## config.mk

```make
export PLATFORM = asap7
export DESIGN_NAME = mux_scan_ctrl
export DESIGN_NICKNAME = d
export VERILOG_FILES = /design/src/rtl/mux_scan_ctrl.sv
export SDC_FILE = /design/constraint.sdc
export NUM_CORES = 1
export LEC_CHECK = 0
export ABC_AREA = 1
export BUFFER_PORTS_ARGS = -buffer_cell BUFx2_ASAP7_75t_R
export CAP_MARGIN = 10
export CORE_MARGIN = 3
export CORE_UTILIZATION = 40
export CORNER = TC
export DETAILED_ROUTE_END_ITERATION = 16
export PLACE_DENSITY_LB_ADDON = 0.1
export SYNTH_ARGS = -nofsm -noshare
export SYNTH_HDL_FRONTEND = slang
export SYNTH_SLANG_ARGS = --single-unit
```

## constraint.sdc

```tcl
# times in ps, capacitances in fF
create_clock -name clk -period 419 [get_ports clk]
set_input_delay 104.75 -clock clk [delete_from_list [all_inputs] [get_ports clk]]
set_output_delay 104.75 -clock clk [all_outputs]
set_load 1 [all_outputs]
```

## src/rtl/mux_scan_ctrl.sv

```systemverilog
// mux_scan_ctrl: sequencing controller for an 8-to-1 bit mux.
// On start it walks sel over the enabled channels in ascending order.
// Each channel is held for SETTLE_CYCLES, then mux_out is sampled into result_data[sel].
// The finished word is offered over a valid/ready handshake.
// Optional feature macro: MUX_SCAN_PARITY_EN adds a registered result_parity output.
module mux_scan_ctrl #(
    parameter int SETTLE_CYCLES = 2    // legal range 1..255
) (
    input  logic       clk,
    input  logic       rst_n,
    input  logic       start,
    input  logic [7:0] chan_mask,
    input  logic       abort,
    input  logic       mux_out,
    output logic [2:0] sel,
    output logic       busy,
    output logic       result_valid,
    input  logic       result_ready,
    output logic [7:0] result_data,
`ifdef MUX_SCAN_PARITY_EN
    output logic [7:0] result_mask,
    output logic       result_parity
`else
    output logic [7:0] result_mask
`endif
);

    localparam int CW = $clog2(SETTLE_CYCLES + 1);
    localparam logic [CW-1:0] CNT_LAST = CW'(SETTLE_CYCLES - 1);

    localparam logic [1:0] S_IDLE   = 2'd0;
    localparam logic [1:0] S_SETTLE = 2'd1;
    localparam logic [1:0] S_SAMPLE = 2'd2;
    localparam logic [1:0] S_DONE   = 2'd3;

    logic [1:0]    state;
    logic [CW-1:0] cnt;
    logic [7:0]    pend_mask;
    logic [7:0]    sample_data;
    logic [7:0]    sample_mask;

    // Index of the lowest set bit; callers guarantee a non-zero mask.
    function automatic logic [2:0] lowest_bit(input logic [7:0] m);
        lowest_bit = 3'd0;
        for (int i = 7; i >= 0; i--) begin
            if (m[i]) lowest_bit = 3'(i);
        end
    endfunction

    // Result word and pending mask as they will look after this SAMPLE cycle.
    always_comb begin
        // NOTE: every combinational output gets a default first so no latch is inferred.
        sample_data      = result_data;
        sample_data[sel] = mux_out;
        sample_mask      = pend_mask & ~(8'd1 << sel);
    end

    // Scan state machine; all outputs are registered here.
    always_ff @(posedge clk or negedge rst_n) begin
        if (!rst_n) begin
            state         <= S_IDLE;
            cnt           <= '0;
            pend_mask     <= 8'd0;
            sel           <= 3'd0;
            busy          <= 1'b0;
            result_valid  <= 1'b0;
            result_data   <= 8'd0;
            result_mask   <= 8'd0;
`ifdef MUX_SCAN_PARITY_EN
            result_parity <= 1'b0;
`endif
        end else begin
            // NOTE: non-blocking assignments so every register sees pre-edge values.
            case (state)
                S_IDLE: begin
                    if (start && (chan_mask != 8'd0)) begin
                        pend_mask     <= chan_mask;
                        result_mask   <= chan_mask;
                        result_data   <= 8'd0;
`ifdef MUX_SCAN_PARITY_EN
                        result_parity <= 1'b0;
`endif
                        sel           <= lowest_bit(chan_mask);
                        cnt           <= '0;
                        busy          <= 1'b1;
                        state         <= S_SETTLE;
                    end
                end
                S_SETTLE: begin
                    if (abort) begin
                        state         <= S_IDLE;
                        busy          <= 1'b0;
                        pend_mask     <= 8'd0;
                        result_data   <= 8'd0;
`ifdef MUX_SCAN_PARITY_EN
                        result_parity <= 1'b0;
`endif
                    end else if (cnt == CNT_LAST) begin
                        state <= S_SAMPLE;
                    end else begin
                        cnt <= cnt + 1'b1;
                    end
                end
                S_SAMPLE: begin
                    // Abort wins over the sample write in the same cycle.
                    if (abort) begin
                        state         <= S_IDLE;
                        busy          <= 1'b0;
                        pend_mask     <= 8'd0;
                        result_data   <= 8'd0;
`ifdef MUX_SCAN_PARITY_EN
                        result_parity <= 1'b0;
`endif
                    end else begin
                        result_data   <= sample_data;
`ifdef MUX_SCAN_PARITY_EN
                        result_parity <= ^sample_data;
`endif
                        pend_mask     <= sample_mask;
                        if (sample_mask != 8'd0) begin
                            sel   <= lowest_bit(sample_mask);
                            cnt   <= '0;
                            state <= S_SETTLE;
                        end else begin
                            result_valid <= 1'b1;
                            state        <= S_DONE;
                        end
                    end
                end
                S_DONE: begin
                    if (result_ready) begin
                        result_valid <= 1'b0;
                        busy         <= 1'b0;
                        state        <= S_IDLE;
                    end
                end
                default: state <= S_IDLE;
            endcase
        end
    end

endmodule

```

=== After elaboration in Yosys (flattened, before gate mapping) ===
Index checks and enable logic that the tools add are counted.

* Input port bits: 14
* Logic and storage cells: 94
* Flip-flop bits (word level): 33
* Output and inout bits: 21

* Shifts and indexed selects: 1
* Magnitude comparators: 2
* Equal/unequal tests: 14
* Multiplexer cells: 50
* Add/subtract/negate cells: 1
* Bitwise operators: 2
* Reduce and logical (&&, ||, !) cells: 16

{| class="wikitable"
|+ Operators by type and width
! kind !! count
|-
| 3-bit two-way mux || 19
|-
| 8-bit one-hot mux with 3 select lines || 2
|-
| 8-bit two-way mux || 5
|-
| 2-bit two-way mux || 11
|-
| 2-bit inequality test (second input constant) || 8
|-
| 8-bit nonzero test || 2
|-
| 3-bit AND reduction || 3
|-
| 8-bit bitwise AND || 1
|-
| 8-bit bitwise mux || 1
|-
| 8-bit NOT || 1
|-
| 2-bit one-hot mux with 4 select lines || 1
|-
| 4-bit AND reduction || 2
|-
| 1-bit by 3-bit left shift with 8-bit output (first input constant) || 1
|-
| 1-bit two-way mux || 6
|-
| 2-bit one-hot mux with 3 select lines || 1
|-
| 3-bit one-hot mux with 2 select lines || 1
|-
| 6-bit AND reduction || 1
|-
| 2-bit by 1-bit equality test with 1-bit output (second input constant) || 2
|-
| 2-bit equality test (second input constant) || 2
|-
| 3-bit by 4-bit < comparator with 1-bit output (second input constant) || 1
|-
| 2-bit nonzero test || 2
|-
| 1-bit demux with 3-bit select || 1
|-
| 3-bit by 1-bit >= comparator with 1-bit output (second input constant) || 1
|-
| 3-bit inequality test (second input constant) || 1
|-
| other kinds (9) || 10
|}

=== Longest topological paths before layout ===
Gate-level depths: netlist of the first run.

* Depth after elaboration: 14
* Gate-level depth with buffers: 11

=== Worst setup path after synthesis of the first run ===
Ideal clock, no wire load.

* Path type: register to register
* Start: reg sel[0]
* End: reg sel[0]
* Cell stages (with the launch flop): 9
* Required time: 395.0 ps
* Library setup time: 24.0 ps
* Path slack: 137.0 ps
* Arrival time: 258.0 ps
* Cells stage by stage: DFFASRHQNx1 > INVx5 > AND3x1 > NOR2x1 > NOR2x1 > NAND2x2 > OAI21x1 > NOR2x1 > AOI21x1

* Word-level cells in the longest chain between the ends: 14

{| class="wikitable"
|+ Ends and longest elaborated chain
! item !! line !! RTL
|-
| from (decl) || 15 || <nowiki>output logic [2:0] sel,</nowiki>
|-
| from (signal assigned) || 83 || <nowiki>sel <= lowest_bit(chan_mask);</nowiki>
|-
| from (signal assigned) || 121 || <nowiki>sel <= lowest_bit(sample_mask);</nowiki>
|-
| 1-bit by 3-bit left shift with 8-bit output * || 55 || <nowiki>sample_mask = pend_mask & ~(8'd1 << sel);</nowiki>
|-
| 8-bit NOT * || 55 ||
|-
| 8-bit bitwise AND * || 55 ||
|-
| 3-bit two-way mux (8 in a row) || 46 || <nowiki>if (m[i]) lowest_bit = 3'(i);</nowiki>
|-
| 3-bit two-way mux || 120 || <nowiki>if (sample_mask != 8'd0) begin</nowiki>
|-
| 3-bit two-way mux || 106 || <nowiki>if (abort) begin</nowiki>
|-
| 3-bit one-hot mux with 2 select lines || 74 || <nowiki>case (state)</nowiki>
|}

Mark *: on every way between the ends. The rest lies on a longest branch, timed or not. The select of a mux whose other input is x is not followed.
A chain may end at the register's enable or synchronous reset.

=== Worst setup path after layout of the first run ===
* Start: reg sel[2]
* End: out sel[2]

No word-level cell between the ends.

==> reports/metrics.cfg, run 1 <==
[synthesis]
synth-xor-area-share_pct = 0
netlist.top_cell.by_area = DFFASRHQNx1
yosysWarnings = 1
synth.avg_cell_area_um2 = 0.132
synth_cells = 243
synthAdderAreaFrac_pct = 0
syn-cell-area_um2 = 32.1
synth_cell_types = 25
yosysSeqAreaShare_pct = 39.0
synth_top_area_share_pct = 39.0
ys_seq_elements = 33
synthTopCellsByArea = DFFASRHQNx1, AOI21x1, NOR2x1, NAND2x1, AO21x1
synth_comb_area_leader = compound AO/OA/AOI/OAI gates
synth_compound_area_share_pct = 26.5
synth_simple_gate_area_share_pct = 25.5

[finish]
stdcell_area_um2 = 37.9
fin_nets = 325
areaGrowthSynthToFinish_pct = 18.3
fillers = 454
seqCellArea_um2 = 12.5
final_layout_size_suffix_gt1_share_pct = 26.9
multi_input_area_um2 = 16.7
antennaDiodeCount = 0
final_core_util_pct = 49.3

[detailed_routing]
via_per_inst = 5.91
routed_wl_um = 688
wl_m3_um = 284
drc = 0
wl_m4_um = 55
routedWlPerCell_um = 1.83
drt_iter0_drc = 51
antenna_left = 0
drt_first_pass_iters = 3
vias = 2221
wl_m2_um = 316

[setup_path]
arrival_ps = 232
crit_chain = INVx4 > BUFx2
worstSetupEndpointType = output pin
crit_slowest_cell = DFFASRHQNx1
crit_fanout = 9
max_stage_delay_ps = 111
crit_path_start_kind = register
critPathRequiredTime_ps = 314
crit_type = register to output pin

[pwr]
pwr-share-comb_pct = 59.6
switching_power_uw = 268
leakagePower_nw = 24.1
power.internal_uw = 277
switching_share_pct = 49.1
pwr-share-clk_pct = 10.3
power_density_nw_per_um2 = 14400
seq_power_share_pct = 30.1
ir_drop_v = 0.00290
finalPower_uw = 545

[die]
die_w_um = 15.0
core_um2 = 77.0
die-area_um2 = 224
start_util_pct = 41.7
die_h_um = 15.0
rows = 32
ios = 35

[global_route]
grt_pass1_vias = 2010
m3_usage_pct = 5.97
grt_first_pass_wirelength_mm = 1.09
overflow = 0
m2_usage_pct = 9.66
use_m4_pct = 1.47
gr-usage-all-layers_pct = 3.76
grt_max_degree = 34
gr-max-usage-layer = M2

[clock_tree]
cts.clk_slew.worst_paths_ps = 33
cts_setup_buffers = 0
cts_resized = 0
clk-insertion-delay-late_ps = 53
holdBufCountCts = 0
cts_buffer_depth = 2
cts-root-buf = BUFx2
tritoncts = done
cts_inserted_buffers = 5
cts.sinks = 33
htreeDepth = 2

[placement]
placed_cell_area_um2 = 37.3
io_buffer_count = 34
place_congestion = 0.555
place_hpwl_um = 552

[sta]
max-slew-margin-rel_pct = 52.3
fmax_ghz = 2.97
setup-violations-final = 0
holdWs_ps = 54.4
setup_tns_ps = 0
post-route-period-util_pct = 80.5
hold_viol_final = 0
fin_skew_ps = 5.63
finalMaxSlewViolations = 0
worstMarginPinSlew_ps = 153
rsz0062_at_grt = false
min_period_ps = 337

[flow_run]
maxCapViolations = 0

[run_status]
outcome = finished clean

[hold_path]
min_path_type = register to register

## metrics by stage
stage               worst slack, ps  std cells
global route                   70.3        376
global placement               76.7        368
CTS                            79.2        376
detailed placement             74.6        368
floorplan                       137        275
finish                         81.8        376
## cell families (layout without fill, tap and decap cells)
family | Yosys count | count (layout)
buffers and inverters | 51 | 88
and+or+nand+nor | 82 | 82
AOI/OAI and AO/OA | 76 | 76
DFF | 33 | 33
other | 1 | 33
## cell usage after synthesis
cell type	instances
INVx1	37
DFFASRHQNx1	33
NOR2x1	25
AOI21x1	22
NAND2x1	21
AO21x1	19
OAI21x1	12
AND2x2	10
NAND2x2	9
OAI22x1	9
AO32x1	8
NOR2x2	6
AND3x1	5
INVx2	5
OA21x2	4
BUFx2	3
BUFx6f	3
OR3x1	3
AND2x4	2
INVx4	2
AND4x1	1
AO21x2	1
INVx5	1
OA211x2	1
TIEHIx1	1
## routing by layer
metal  part of all wire (%)  up-vias
M6                        0        0
M4                      8.0       20
M7                        0        -
M2                       46     1210
M3                       41      100
M1                        -      891
M5                      4.7        0
## cell type report
| class | instances | share of cell area [%] |
|---|---|---|
| tap | 64 | 4.92 |
| clock inverter | 1 | 0.192 |
| clock buffer | 7 | 1.61 |
| timing repair buffer | 35 | 6.76 |
| inverter | 45 | 5.76 |
| tie | 33 | 3.80 |
| multi-input combinational | 158 | 44.0 |
| sequential | 33 | 33.0 |
## final timing paths
check / slack (ps) / cells after the start / to / start
min: 54 / 1 / result_data[4] / result_data[4]
min in group asynchronous: 70 / 1 / result_mask[6] / rst_n
max reg2reg: 104 / 8 / sel[0] / sel[2]
min reg2reg: 54 / 1 / result_data[4] / result_data[4]
max: 82 / 2 / sel[2] / sel[2]
max in group asynchronous: 310 / 1 / cnt[1] / rst_n
## power groups by stage
stage	registers (mW)	clock network, mW	logic [mW]
after floorplan	0.155	0	0.294
after detailed placement	0.167	0	0.328
after global placement	0.167	0	0.329
after global routing	0.167	0.0603	0.346
after CTS	0.164	0.0578	0.329
final	0.164	0.0563	0.325
## placed cells by master, fill, tap and decap left out, types with 2 or more instances in the layout
master / count
NAND2x2: 9
AO21x1: 19
TIEHIx1: 33
INVx2: 5
OAI21x1: 12
INVx1: 37
OAI22x1: 9
NOR2x2: 6
INVx4: 2
AOI21x1: 22
BUFx2: 40
AND3x1: 5
NAND2x1: 21
DFFASRHQNx1: 33
AND2x2: 10
OR3x1: 3
OA21x2: 4
AND2x4: 2
AO32x1: 8
NOR2x1: 25
## critical path, delay by kind of cell (launching register included)
kind     cells  cell delay [ps]
flops        1              111
buf+inv      2               68
## registers in the layout, summed over array words and instances, names as in the netlist
register / flops
busy: 1
pend_mask: 8
state: 2
cnt: 2
result_data: 8
result_valid: 1
result_mask: 8
sel: 3
No activity file was read; power rests on OpenSTA's default activity.
==> inputs of run 2 (changes only) <==
clock period = 320 ps   (was 419 ps; I/O delays follow)
==> run 2 against run 1 <==
Effect of this change: via count is 0.99% higher; clock power is 30% higher; die area stayed put; non-clock buffer count is 8 higher; register-to-register slack worse by 75 ps; worst setup slack worse by 53 ps; critical path depth is 6 higher; sequential power is 20% higher; critical endpoint is now sel[0].
==> reports/metrics.cfg, run 2 (synthesized netlist as in run 1, its figures left out) <==
[run_status]
outcome = finished clean

[clock_tree]
cts.clk_slew.worst_paths_ps = 31  ; -3 ps
htreeDepth = 2  ; unchanged
cts_inserted_buffers = 5  ; unchanged
holdBufCountCts = 0  ; unchanged
cts_buffer_depth = 2  ; unchanged
cts_resized = 0  ; unchanged
cts_setup_buffers = 0  ; unchanged
cts.sinks = 33  ; unchanged
cts-root-buf = BUFx2
tritoncts = done
clk-insertion-delay-late_ps = 53  ; about the same

[placement]
place_congestion = 0.540  ; -2.7%
post-place-ws_ps = 27.4  ; -47.2 ps
place_hpwl_um = 580  ; +5.2%
io_buffer_count = 34  ; unchanged

[die]
die_w_um = 15.0  ; unchanged
die_h_um = 15.0  ; unchanged
rows = 32  ; unchanged
die-area_um2 = 224  ; unchanged
start_util_pct = 41.7  ; unchanged
core_um2 = 77.0  ; unchanged
ios = 35  ; unchanged

[setup_path]
r2r-start = sel[2]
crit_path_start_kind = register
crit_type = register to register
crit_fanout = 9  ; unchanged
arrival_ps = 329  ; +96 ps
critPathRequiredTime_ps = 357  ; +43 ps
cp-startpoint = sel[2]
worstSetupEndpointType = register

[sta]
finalMaxSlewViolations = 0  ; unchanged
setup-violations-final = 0  ; unchanged
post-route-period-util_pct = 91.0
max-slew-margin-rel_pct = 53.6  ; +1.3 points
rsz0062_at_grt = false
fmax_ghz = 3.43
layout_setup_ws_ps = 28.7  ; -53.1 ps
worstMarginPinSlew_ps = 148  ; -4.25 ps
fin_skew_ps = 4.94  ; -0.682 ps
min_period_ps = 291
setup_tns_ps = 0  ; unchanged
hold_viol_final = 0  ; unchanged
holdWs_ps = 37.8  ; -16.6 ps

[global_route]
gr-usage-all-layers_pct = 3.93  ; +0.17 points
grt_pass1_vias = 2170  ; +8.0%
use_m4_pct = 1.94  ; +0.47 points
gr-max-usage-layer = M2
m2_usage_pct = 9.19  ; -0.47 points
grt_first_pass_wirelength_mm = 1.14  ; +5.1%
m3_usage_pct = 6.83  ; +0.87 points
grt_max_degree = 34  ; unchanged
overflow = 0  ; unchanged

[pwr]
pwr-share-clk_pct = 10.0  ; -0.3 points
pwr-share-comb_pct = 63.0  ; +3.4 points
switching_share_pct = 48.3  ; -0.78 points
switching_power_uw = 352  ; +32%
leakagePower_nw = 25.3  ; +5.1%
ir_drop_v = 0.00392  ; +35%
seq_power_share_pct = 27.0  ; -3.1 points
finalPower_uw = 729  ; +34%
power_density_nw_per_um2 = 18800  ; +31%
power.internal_uw = 377  ; +36%

[detailed_routing]
routed_wl_um = 699  ; +1.6%
drt_first_pass_iters = 3  ; unchanged
antenna_left = 0  ; unchanged
drt_iter0_drc = 58  ; +14%
routedWlPerCell_um = 1.82  ; -0.52%
drc = 0  ; unchanged
via_per_inst = 5.84  ; -1.1%
vias = 2243  ; +0.99%

[finish]
top_regs = pend_mask (8), result_data (8), result_mask (8)
antennaDiodeCount = 0  ; unchanged
layout_commonest_cell = BUFx2
fin_nets = 333  ; +2.5%
final_layout_size_suffix_gt1_share_pct = 28.7  ; +1.8 points
areaGrowthSynthToFinish_pct = 20.6
final_cell_mix = BUFx2, INVx1, DFFASRHQNx1, TIEHIx1, NOR2x1

[flow_run]
maxCapViolations = 0  ; unchanged

[hold_path]
min_path_type = primary input to register
hp-start = abort

[run 2: worst max-delay path, stage by stage (launching register included)]
cell and delay, ps:
DFFASRHQNx1 95, INVx4 33, NAND2x2 21, NAND2x2 19, AND2x4 25, NAND2x2 12
OAI21x1 33, NOR2x1 21, AOI21x1 13
[run 2: layout make-up]
class                      instances  area, um2
clock inverter                     1     0.0729
tap                               64       1.87
inverter                          45       2.19
timing repair buffer              43       3.32
fill                             455       38.3
tie                               33       1.44
sequential                        33       12.5
clock buffer                       7      0.612
multi-input combinational        158       16.7
[run 2: per-layer routing]
metal / share of wire, % / wire length [um] / up-vias
M1: - / - / 907
M2: 42 / 294 / 1224
M3: 44 / 306 / 89
M4: 9.9 / 69 / 23
M5: 4.0 / 28 / 0
M6: 0 / 0 / 0
M7: 0 / 0 / -
[run 2: path summary, 6_finish.rpt]
check,endpoint,slack [ps],cells after the start
min in group asynchronous,result_mask[6],47,1
max,sel[0],29,8
min,state[1],38,2
max in group asynchronous,state[0],238,1
max reg2reg,sel[0],29,8
min reg2reg,result_data[5],54,1
[run 2: power groups by stage]
stage / combinational [mW] / clock, mW / sequential (mW)
2_1_floorplan: 0.385 / 0 / 0.202
3_3_place_gp: 0.463 / 0 / 0.200
3_5_place_dp: 0.465 / 0 / 0.201
4_1_cts: 0.466 / 0.0746 / 0.197
5_1_grt: 0.489 / 0.0786 / 0.200
6_report: 0.459 / 0.0730 / 0.197
[run 2: stage by stage]
step	cells	cell area [um2]	utilization (%)
after global placement	376	38.0	49.4
after floorplan	275	33.5	-
after CTS	384	38.7	50.3
after detailed placement	376	38.0	49.4
after global routing	384	38.7	50.3
final	384	38.7	50.3
